<file path="config.mk">
export PLATFORM = ihp-sg13g2
export DESIGN_NAME = cycle_sequencer
export DESIGN_NICKNAME = d
export VERILOG_FILES = /design/src/rtl/cycle_sequencer_pkg.sv /design/src/rtl/cycle_sequencer.sv
export SDC_FILE = /design/constraint.sdc
export NUM_CORES = 1
export LEC_CHECK = 0
export ABC_AREA = 1
export BUFFER_PORTS_ARGS = -buffer_cell sg13g2_buf_2
export CORE_MARGIN = 24
export CORE_UTILIZATION = 35
export CTS_CLUSTER_SIZE = 5
export DETAILED_ROUTE_END_ITERATION = 16
export GPL_ROUTABILITY_DRIVEN = 0
export PLACE_DENSITY_LB_ADDON = 0.2
export SYNTH_ARGS = -nofsm -noshare
export SYNTH_HDL_FRONTEND = slang
export SYNTH_SLANG_ARGS = --single-unit
</file>
<file path="constraint.sdc">
create_clock -name clk -period 1.7 [get_ports clk]
set_input_delay 0.17 -clock clk [delete_from_list [all_inputs] [get_ports clk]]
set_output_delay 0.17 -clock clk [all_outputs]
set_load 0.02 [all_outputs]
</file>
<file path="src/rtl/cycle_sequencer_pkg.sv">
// ============================================================================
// cycle_sequencer_pkg : shared CPU phase codes, memory-opcode range, states
// Revision 1.0
// ============================================================================
`default_nettype none

package cycle_sequencer_pkg;

  localparam logic [2:0] PH_FETCH0 = 3'b100;
  localparam logic [2:0] PH_FETCH1 = 3'b000;
  localparam logic [2:0] PH_FETCH2 = 3'b001;
  localparam logic [2:0] PH_EXEC   = 3'b011;
  localparam logic [2:0] PH_MEM0   = 3'b101;
  localparam logic [2:0] PH_MEM1   = 3'b111;

  localparam logic [7:0] MEM_OP_LO = 8'h80;
  localparam logic [7:0] MEM_OP_HI = 8'h83;

  typedef enum logic [2:0] {
    ST_HALT   = 3'd0,
    ST_FETCH0 = 3'd1,
    ST_FETCH1 = 3'd2,
    ST_FETCH2 = 3'd3,
    ST_EXEC   = 3'd4,
    ST_MEM0   = 3'd5,
    ST_MEM1   = 3'd6
  } state_e;

  function automatic logic is_mem_op(input logic [7:0] op);
    return (op >= MEM_OP_LO) && (op <= MEM_OP_HI);
  endfunction

  // HALT shares the FETCH0 code so the decoder sees an idle fetch while parked.
  function automatic logic [2:0] phase_code(input state_e s);
    case (s)
      ST_FETCH1: return PH_FETCH1;
      ST_FETCH2: return PH_FETCH2;
      ST_EXEC:   return PH_EXEC;
      ST_MEM0:   return PH_MEM0;
      ST_MEM1:   return PH_MEM1;
      default:   return PH_FETCH0;
    endcase
  endfunction

endpackage

`default_nettype wire

</file>
<file path="src/rtl/cycle_sequencer.sv">
// ============================================================================
// cycle_sequencer : instruction phase sequencer with run/step control
// Revision 1.0
// ============================================================================
`default_nettype none

module cycle_sequencer
  import cycle_sequencer_pkg::*;
(
  input  logic        clk,
  input  logic        reset,
  input  logic [15:0] instruction,
  input  logic        mem_ready,
  input  logic        run,
  input  logic        step,
  output logic [2:0]  timer,
  output logic        halted,
  output logic        instr_done,
  output logic [15:0] instr_count
);

  state_e      state_q, state_d;
  logic [2:0]  timer_q, timer_d;
  logic        halted_q, halted_d;
  logic [15:0] instr_count_q, instr_count_d;
  logic        final_phase;
  logic        mem_op;
  logic        unused_low;

  assign mem_op     = is_mem_op(instruction[15:8]);
  assign unused_low = ^instruction[7:0];

  always_comb begin
    state_d     = state_q;
    final_phase = 1'b0;
    case (state_q)
      ST_HALT:   if (run || step) state_d = ST_FETCH0;
      ST_FETCH0: state_d = ST_FETCH1;
      ST_FETCH1: if (mem_ready) state_d = ST_FETCH2;
      ST_FETCH2: state_d = ST_EXEC;
      ST_EXEC: begin
        if (mem_op) begin
          state_d = ST_MEM0;
        end else begin
          final_phase = 1'b1;
          state_d     = run ? ST_FETCH0 : ST_HALT;
        end
      end
      ST_MEM0:   if (mem_ready) state_d = ST_MEM1;
      ST_MEM1: begin
        final_phase = 1'b1;
        state_d     = run ? ST_FETCH0 : ST_HALT;
      end
      default:   state_d = ST_HALT;
    endcase

    instr_count_d = final_phase ? instr_count_q + 16'd1 : instr_count_q;
    timer_d       = phase_code(state_d);
    halted_d      = (state_d == ST_HALT);
  end

  always_ff @(posedge clk) begin
    if (reset) begin
      state_q       <= ST_HALT;
      timer_q       <= PH_FETCH0;
      halted_q      <= 1'b1;
      instr_count_q <= 16'h0000;
    end else begin
      state_q       <= state_d;
      timer_q       <= timer_d;
      halted_q      <= halted_d;
      instr_count_q <= instr_count_d;
    end
  end

  assign timer       = timer_q;
  assign halted      = halted_q;
  assign instr_done  = final_phase && !reset;
  assign instr_count = instr_count_q;

endmodule

`default_nettype wire

</file>
==> results.json, run 1 <==
{
  "grt_setup_unrepaired": "false",
  "num_io_pins": 42,
  "timing.max_cap.violations": 0,
  "crit_chain": "nand3_1 > nor2_2 > nand4_1 > nor3_2 > nand4_1 > nor3_2 > and2_1 > nor2_1 > nor2_2",
  "vdd_ir_drop_max_uv": 4110,
  "proportion_of_layout_cells_with_a_drive_suffix_above_1_pct": 22.1,
  "timing.final.max_slew_violations": 0,
  "hold_depth": 2,
  "worstSetupEndpoint": "instr_count[14]",
  "design.die.area_sq_mm": 0.0154,
  "design.core.area_sq_mm": 0.00545,
  "swShare_pct": 16.0,
  "run_status": "complete, no violations",
  "worst-r2r-cell-count": 9,
  "taps": 0,
  "multi_input_comb_area_sq_um": 749,
  "clockRootBuffer": "sg13g2_buf_4",
  "clock_sinks": 23,
  "hold_path.class": "in2reg",
  "routed_wire_length_per_instance_um": 18.5,
  "synth_area_leader_cell": "sg13g2_dfrbpq_1",
  "clk_latency_ns": 0.19,
  "finalCriticalPeriod_ns": 1.49,
  "synth-seq-cells": 23,
  "critical_path_source": "instr_count[3]",
  "synth_most_common_cell": "sg13g2_nor2_1",
  "fp.dieH_um": 124,
  "syn_area_sq_mm": 0.00202,
  "share_clk_of_total_power_pct": 21.7,
  "synth_top_flop_cell": "sg13g2_dfrbpq_1",
  "worst-setup-path-type": "reg2reg",
  "ctsHtreeMaxLevel": 2,
  "post_drt_via_cell_ratio": 4.77,
  "fanout_violations": 0,
  "groute.usage.overall_pct": 3.48,
  "worst_flop_to_flop_path_startpoint": "instr_count[3]",
  "cts.clk_slew.worst_paths_ns": 0.05,
  "yosys-top-cells-area": "sg13g2_dfrbpq_1 56%, sg13g2_nor2_1 9.0%, sg13g2_nor3_1 7.2%, sg13g2_nand2_1 6.8%, sg13g2_inv_1 5.9%",
  "most_frequent_cells_after_synthesis": "25 x sg13g2_nor2_1, 23 x sg13g2_dfrbpq_1, 22 x sg13g2_inv_1",
  "rows": 19,
  "number_of_antenna_violations_at_the_first_check_in_global_routing": 0,
  "finalSetupTns_ns": 0,
  "die_w_um": 124,
  "slew_headroom_pct": 92.8,
  "vias": 950,
  "netlist_instances": 137,
  "cts_resized": 0,
  "drc": 0,
  "largest_family_of_logic_cells_by_synthesized_area": "simple AND/OR/NAND/NOR gates",
  "drt_pre_antenna_iters": 4,
  "fin_util_pct": 47.1,
  "synth_seq_area_share_pct": 55.6,
  "routed_wirelength_mm": 3.67,
  "hold_viol_final": 0,
  "crit_path_max_fanout": 5,
  "number_of_global_route_vias_before_repair": 972,
  "synthXorXnorAreaFrac_pct": 0,
  "fraction_of_synthesized_area_in_multiplexers_pct": 0,
  "total_leakage_power_nw": 183,
  "timing.critical_path.required_ns": 1.77,
  "grt_remaining_overflow": 0,
  "worstSetupEndpointType": "flop",
  "register_area_sq_mm": 0.00113,
  "fin_nets": 221,
  "clock-skew-final_ns": 0.00462,
  "placement.setup.worst_slack_ns": 0.150,
  "power.density_mw_per_mm2": 412,
  "critPathArrivalTime_ns": 1.56,
  "global_route_wire_length_before_repair_mm": 5.93,
  "synth_simple_gate_area_share_pct": 32.1,
  "setup-violations-final": 0,
  "synth-compound-area-share_pct": 4.93,
  "post-route-period-util_pct": 87.4,
  "worst_slew_pin_slew_ns": 0.181,
  "hpwlAfterDp_mm": 3.06,
  "internal_power_uw": 886,
  "final.setup.worst_slack_ns": 0.213,
  "r2r_end": "instr_count[14]",
  "slowest_delay_ns": 0.22,
  "power.switching_uw": 169,
  "place.port_buffers": 31,
  "cp-start-kind": "flop",
  "nFillCells": 363,
  "synth_largest_type_area_fraction_pct": 55.6,
  "number_of_antenna_cells_inserted": 0,
  "grt_max_degree": 9,
  "synth.yosys.warnings": 1,
  "p_comb_share_pct": 6.6,
  "worst_path_dominant_cell_family": "simple AND/OR/NAND/NOR gates",
  "initial_utilization_pct": 37.2,
  "final_antenna_net_count": 0,
  "cts_tree": "done",
  "regToRegSetupSlack_ns": 0.21,
  "drt_iter0_drc": 36,
  "critical-path-slowest-cell": "sg13g2_dfrbpq_1",
  "cp.depth": 9,
  "max_fclk_mhz": 673,
  "area_delta_synth_final_pct": 26.7,
  "post_synthesis_mean_instance_area_sq_um": 14.8,
  "power_frac_seq_pct": 71.6,
  "synthDistinctLibCells": 18,
  "path_buf_inv": 0,
  "numCtsBuffers": 5,
  "clockBufferDepth": 2
}
-- how the worst min path moves through the flow --
stage                         from              to  slack [ns]
CTS                          reset  instr_count[8]        0.16
finish                       reset  instr_count[8]        0.17
global placement    instr_count[5]  instr_count[5]        0.30
floorplan                mem_ready        timer[2]        0.29
global route                 reset  instr_count[9]        0.17
detailed placement  instr_count[5]  instr_count[5]        0.30
-- power by group through the flow --
stage | Clock (mW) | Combinational, mW | Sequential [mW]
6_report | 0.229 | 0.0702 | 0.756
5_1_grt | 0.260 | 0.0813 | 0.757
4_1_cts | 0.239 | 0.0710 | 0.756
3_5_place_dp | 0 | 0.0706 | 0.766
3_3_place_gp | 0 | 0.0695 | 0.766
2_1_floorplan | 0 | 0.0380 | 0.772
-- worst reg2reg max path, stage delays in order, from the launching register on --
cell and delay [ns]:
sg13g2_dfrbpq_1 0.22, sg13g2_nand3_1 0.11, sg13g2_nor2_2 0.07, sg13g2_nand4_1 0.16, sg13g2_nor3_2 0.16, sg13g2_nand4_1 0.21, sg13g2_nor3_2 0.21, sg13g2_and2_1 0.15
sg13g2_nor2_1 0.05, sg13g2_nor2_2 0.04
-- sequential cells by signal (all words and copies together) (netlist names) --
signal / cells
halted: 1
instr_count: 16
state_q: 3
timer: 3
-- kinds of logic (layout without fill, tap and decap cells) --
logic type	after synthesis	after routing
DFF	23	23
AOI/OAI and AO/OA	11	11
and+or+nand+nor	77	77
buffers and inverters	25	65
other	1	23
-- what timing repair did --
item,in CTS,in global routing
setup buffers,0,3
hold buffers,0,0
endpoints found under the setup margin,0,3
-- routing by layer --
layer / global-route usage (%) / wire (um) / up-vias
Metal1: - / - / 551
Metal2: 9.00 / 2200 / 397
Metal3: 5.33 / 1470 / 2
Metal4: 0 / 1 / 0
Metal5: 0 / 0 / -
-- placed cells by master (no fill, tap or decap), types with 2 or more instances in the layout --
| cell | Yosys | layout |
|---|---|---|
| sg13g2_nor2_2 | 3 | 3 |
| sg13g2_buf_2 | 0 | 31 |
| sg13g2_nor3_2 | 2 | 2 |
| sg13g2_tiehi | 1 | 23 |
| sg13g2_buf_4 | 0 | 5 |
| sg13g2_nor3_1 | 16 | 16 |
| sg13g2_nand4_1 | 2 | 2 |
| sg13g2_nor2_1 | 25 | 25 |
| sg13g2_dfrbpq_1 | 23 | 23 |
| sg13g2_inv_1 | 22 | 23 |
| sg13g2_a21oi_1 | 8 | 8 |
| sg13g2_o21ai_1 | 3 | 3 |
| sg13g2_nand3_1 | 3 | 3 |
| sg13g2_nand2_1 | 19 | 19 |
| sg13g2_nor2b_1 | 4 | 4 |
| sg13g2_buf_1 | 2 | 5 |
-- final cells by class --
| type | count | share of cell area, % |
|---|---|---|
| inverter | 23 | 4.95 |
| clock buffer | 5 | 2.83 |
| multi-input combinational | 88 | 29.2 |
| timing repair buffer | 36 | 12.4 |
| clock inverter | 1 | 0.212 |
| sequential | 23 | 43.9 |
| tie | 23 | 6.51 |
-- per-stage QoR --
stage | hold slack (ns) | instances | cell area, sq um | power [mW]
6_report | 0.168 | 199 | 2570 | 1.06
5_1_grt | 0.168 | 199 | 2570 | 1.10
4_1_cts | 0.163 | 196 | 2540 | 1.07
3_5_place_dp | 0.297 | 190 | 2470 | 0.836
3_3_place_gp | 0.298 | 190 | 2470 | 0.835
2_1_floorplan | 0.286 | 159 | 2180 | 0.810
Note: power is estimated with default switching activity, not from simulation.
==> run 2, diff against run 1 <==
--- a/config.mk
+++ b/config.mk
@@ -13,6 +13,7 @@
 export DETAILED_ROUTE_END_ITERATION = 16
 export GPL_ROUTABILITY_DRIVEN = 0
 export PLACE_DENSITY_LB_ADDON = 0.2
+export REMOVE_ABC_BUFFERS = 1
 export SYNTH_ARGS = -nofsm -noshare
 export SYNTH_HDL_FRONTEND = slang
 export SYNTH_SLANG_ARGS = --single-unit
==> results.json, run 2 (synthesis gave the netlist of run 1 again) <==
{
  "mostFrequentLayoutCell": "sg13g2_buf_2",
  "clockBufferDepth": 2,
  "number_of_global_route_vias_before_repair": 978,
  "vias": 949,
  "clk_latency_ns": 0.19,
  "cts_resized": 0,
  "slew_headroom_pct": 92.1,
  "grt_max_degree": 9,
  "fanout_violations": 0,
  "power.density_mw_per_mm2": 413,
  "crit_path_max_fanout": 5,
  "cts_post_setup_buffers_inserted": 0,
  "dp_cells": 191,
  "timing.final.max_slew_violations": 0,
  "cp-start-kind": "flop",
  "global_route_wire_length_before_repair_mm": 5.82,
  "post_drt_via_cell_ratio": 4.82,
  "final_cell_area_sq_mm": 0.00255,
  "clock_sinks": 23,
  "drt_iter0_drc": 43,
  "worst_slew_pin_slew_ns": 0.199,
  "proportion_of_layout_cells_with_a_drive_suffix_above_1_pct": 22.3,
  "final_antenna_net_count": 0,
  "crit_chain": "nand3_1 > nor2_2 > nand4_1 > nor3_2 > nand4_1 > nor3_2 > nand2_2 > nand2b_2 > nor2b_1",
  "grt_setup_unrepaired": "false",
  "fin_nets": 219,
  "whs_ns": 0.184,
  "num_io_pins": 42,
  "number_of_antenna_cells_inserted": 0,
  "cts_tree": "done",
  "fin_util_pct": 46.8,
  "number_of_antenna_violations_at_the_first_check_in_global_routing": 0,
  "largest_reg_flops": 16,
  "place.port_buffers": 31,
  "hold_path.class": "in2reg",
  "clock-skew-final_ns": 0.00543,
  "slowest_delay_ns": 0.21,
  "top_usage_layer": "Metal2",
  "taps": 0,
  "metal4_track_usage_gr_pct": 0,
  "groute.usage.overall_pct": 3.48,
  "fp.dieH_um": 124,
  "timing.max_cap.violations": 0,
  "area_delta_synth_final_pct": 26.0,
  "numCtsBuffers": 5,
  "design.core.area_sq_mm": 0.00545,
  "post-route-period-util_pct": 85.8,
  "vdd_ir_drop_max_uv": 3240,
  "setup-violations-final": 0,
  "hpwlAfterDp_mm": 3.13,
  "drt_pre_antenna_iters": 4,
  "gr-usage-metal2_pct": 8.64,
  "run_status": "complete, no violations",
  "initial_utilization_pct": 37.2,
  "ctsHtreeMaxLevel": 2,
  "max_fclk_mhz": 685,
  "clockRootBuffer": "sg13g2_buf_4",
  "critical-path-slowest-cell": "sg13g2_dfrbpq_1",
  "post_dp_cell_area_sq_mm": 0.00247,
  "number_of_hold_repair_buffers_added_at_the_cts_stage": 0,
  "critPathArrivalTime_ns": 1.52,
  "worstSetupEndpointType": "flop",
  "drc": 0,
  "metal3_usage_pct": 5.60,
  "layout.cells.most_common_list": "31 x sg13g2_buf_2, 25 x sg13g2_nor2_1, 23 x sg13g2_inv_1, 23 x sg13g2_dfrbpq_1, 23 x sg13g2_tiehi",
  "finalCriticalPeriod_ns": 1.46,
  "design.die.area_sq_mm": 0.0154,
  "post_layout_nonfiller_instances": 197,
  "total_leakage_power_nw": 187,
  "worst-setup-path-type": "reg2reg",
  "cts.clk_slew.worst_paths_ns": 0.04,
  "hold_viol_final": 0,
  "routed_wirelength_mm": 3.72,
  "die_w_um": 124,
  "routed_wire_length_per_instance_um": 18.9,
  "grt_remaining_overflow": 0,
  "rows": 19,
  "finalSetupTns_ns": 0,
  "timing.critical_path.required_ns": 1.77
}
[run 2: cell types whose count changed in the layout (fill, tap and decap cells not counted)]
cell,previous run,this run
sg13g2_buf_1,5,3
[run 2: cell type report]
| type | count | area [sq um] |
|---|---|---|
| fillers | 350 | 2900 |
| flip-flops and latches | 23 | 1130 |
| multi-input cells | 88 | 749 |
| repair buffers | 34 | 303 |
| tie cells | 23 | 167 |
| inverters | 23 | 127 |
| clock buffers | 5 | 72.6 |
| clock inverters | 1 | 5.44 |
[run 2: path summary, 6_finish.rpt]
| check | startpoint | to | slack, ns | depth (start not counted) |
|---|---|---|---|---|
| setup / recovery | instr_count[3] | instr_count[15] | 0.24 | 9 |
| setup reg to reg | instr_count[3] | instr_count[15] | 0.24 | 9 |
| hold reg to reg | instr_count[5] | instr_count[5] | 0.31 | 2 |
| hold / removal | reset | instr_count[5] | 0.18 | 2 |
[run 2: worst max-delay path: cells and delay by family, from the launching register on]
| kind | cells | cell delay (ns) |
|---|---|---|
| DFF | 1 | 0.21 |
| and+or+nand+nor | 9 | 1.11 |
[run 2: report_power, final]
group | internal (mW) | switching, mW | total [mW]
Clock | 0.110 | 0.117 | 0.228
Sequential | 0.751 | 0.00568 | 0.756
Combinational | 0.0256 | 0.0442 | 0.0698
Total | 0.886 | 0.167 | 1.05
[run 2: through the flow]
step	power [mW]	setup WS (ns)
finish	1.05	0.241
global route	1.09	0.0455
CTS	1.07	0.197
detailed placement	0.837	0.219
global placement	0.835	0.224
floorplan	0.807	0.317
[run 2: per-layer routing]
metal	vias to the layer above	routed length [um]
Metal1	546	-
Metal2	397	2060
Metal3	6	1640
Metal4	0	22
Metal5	-	0
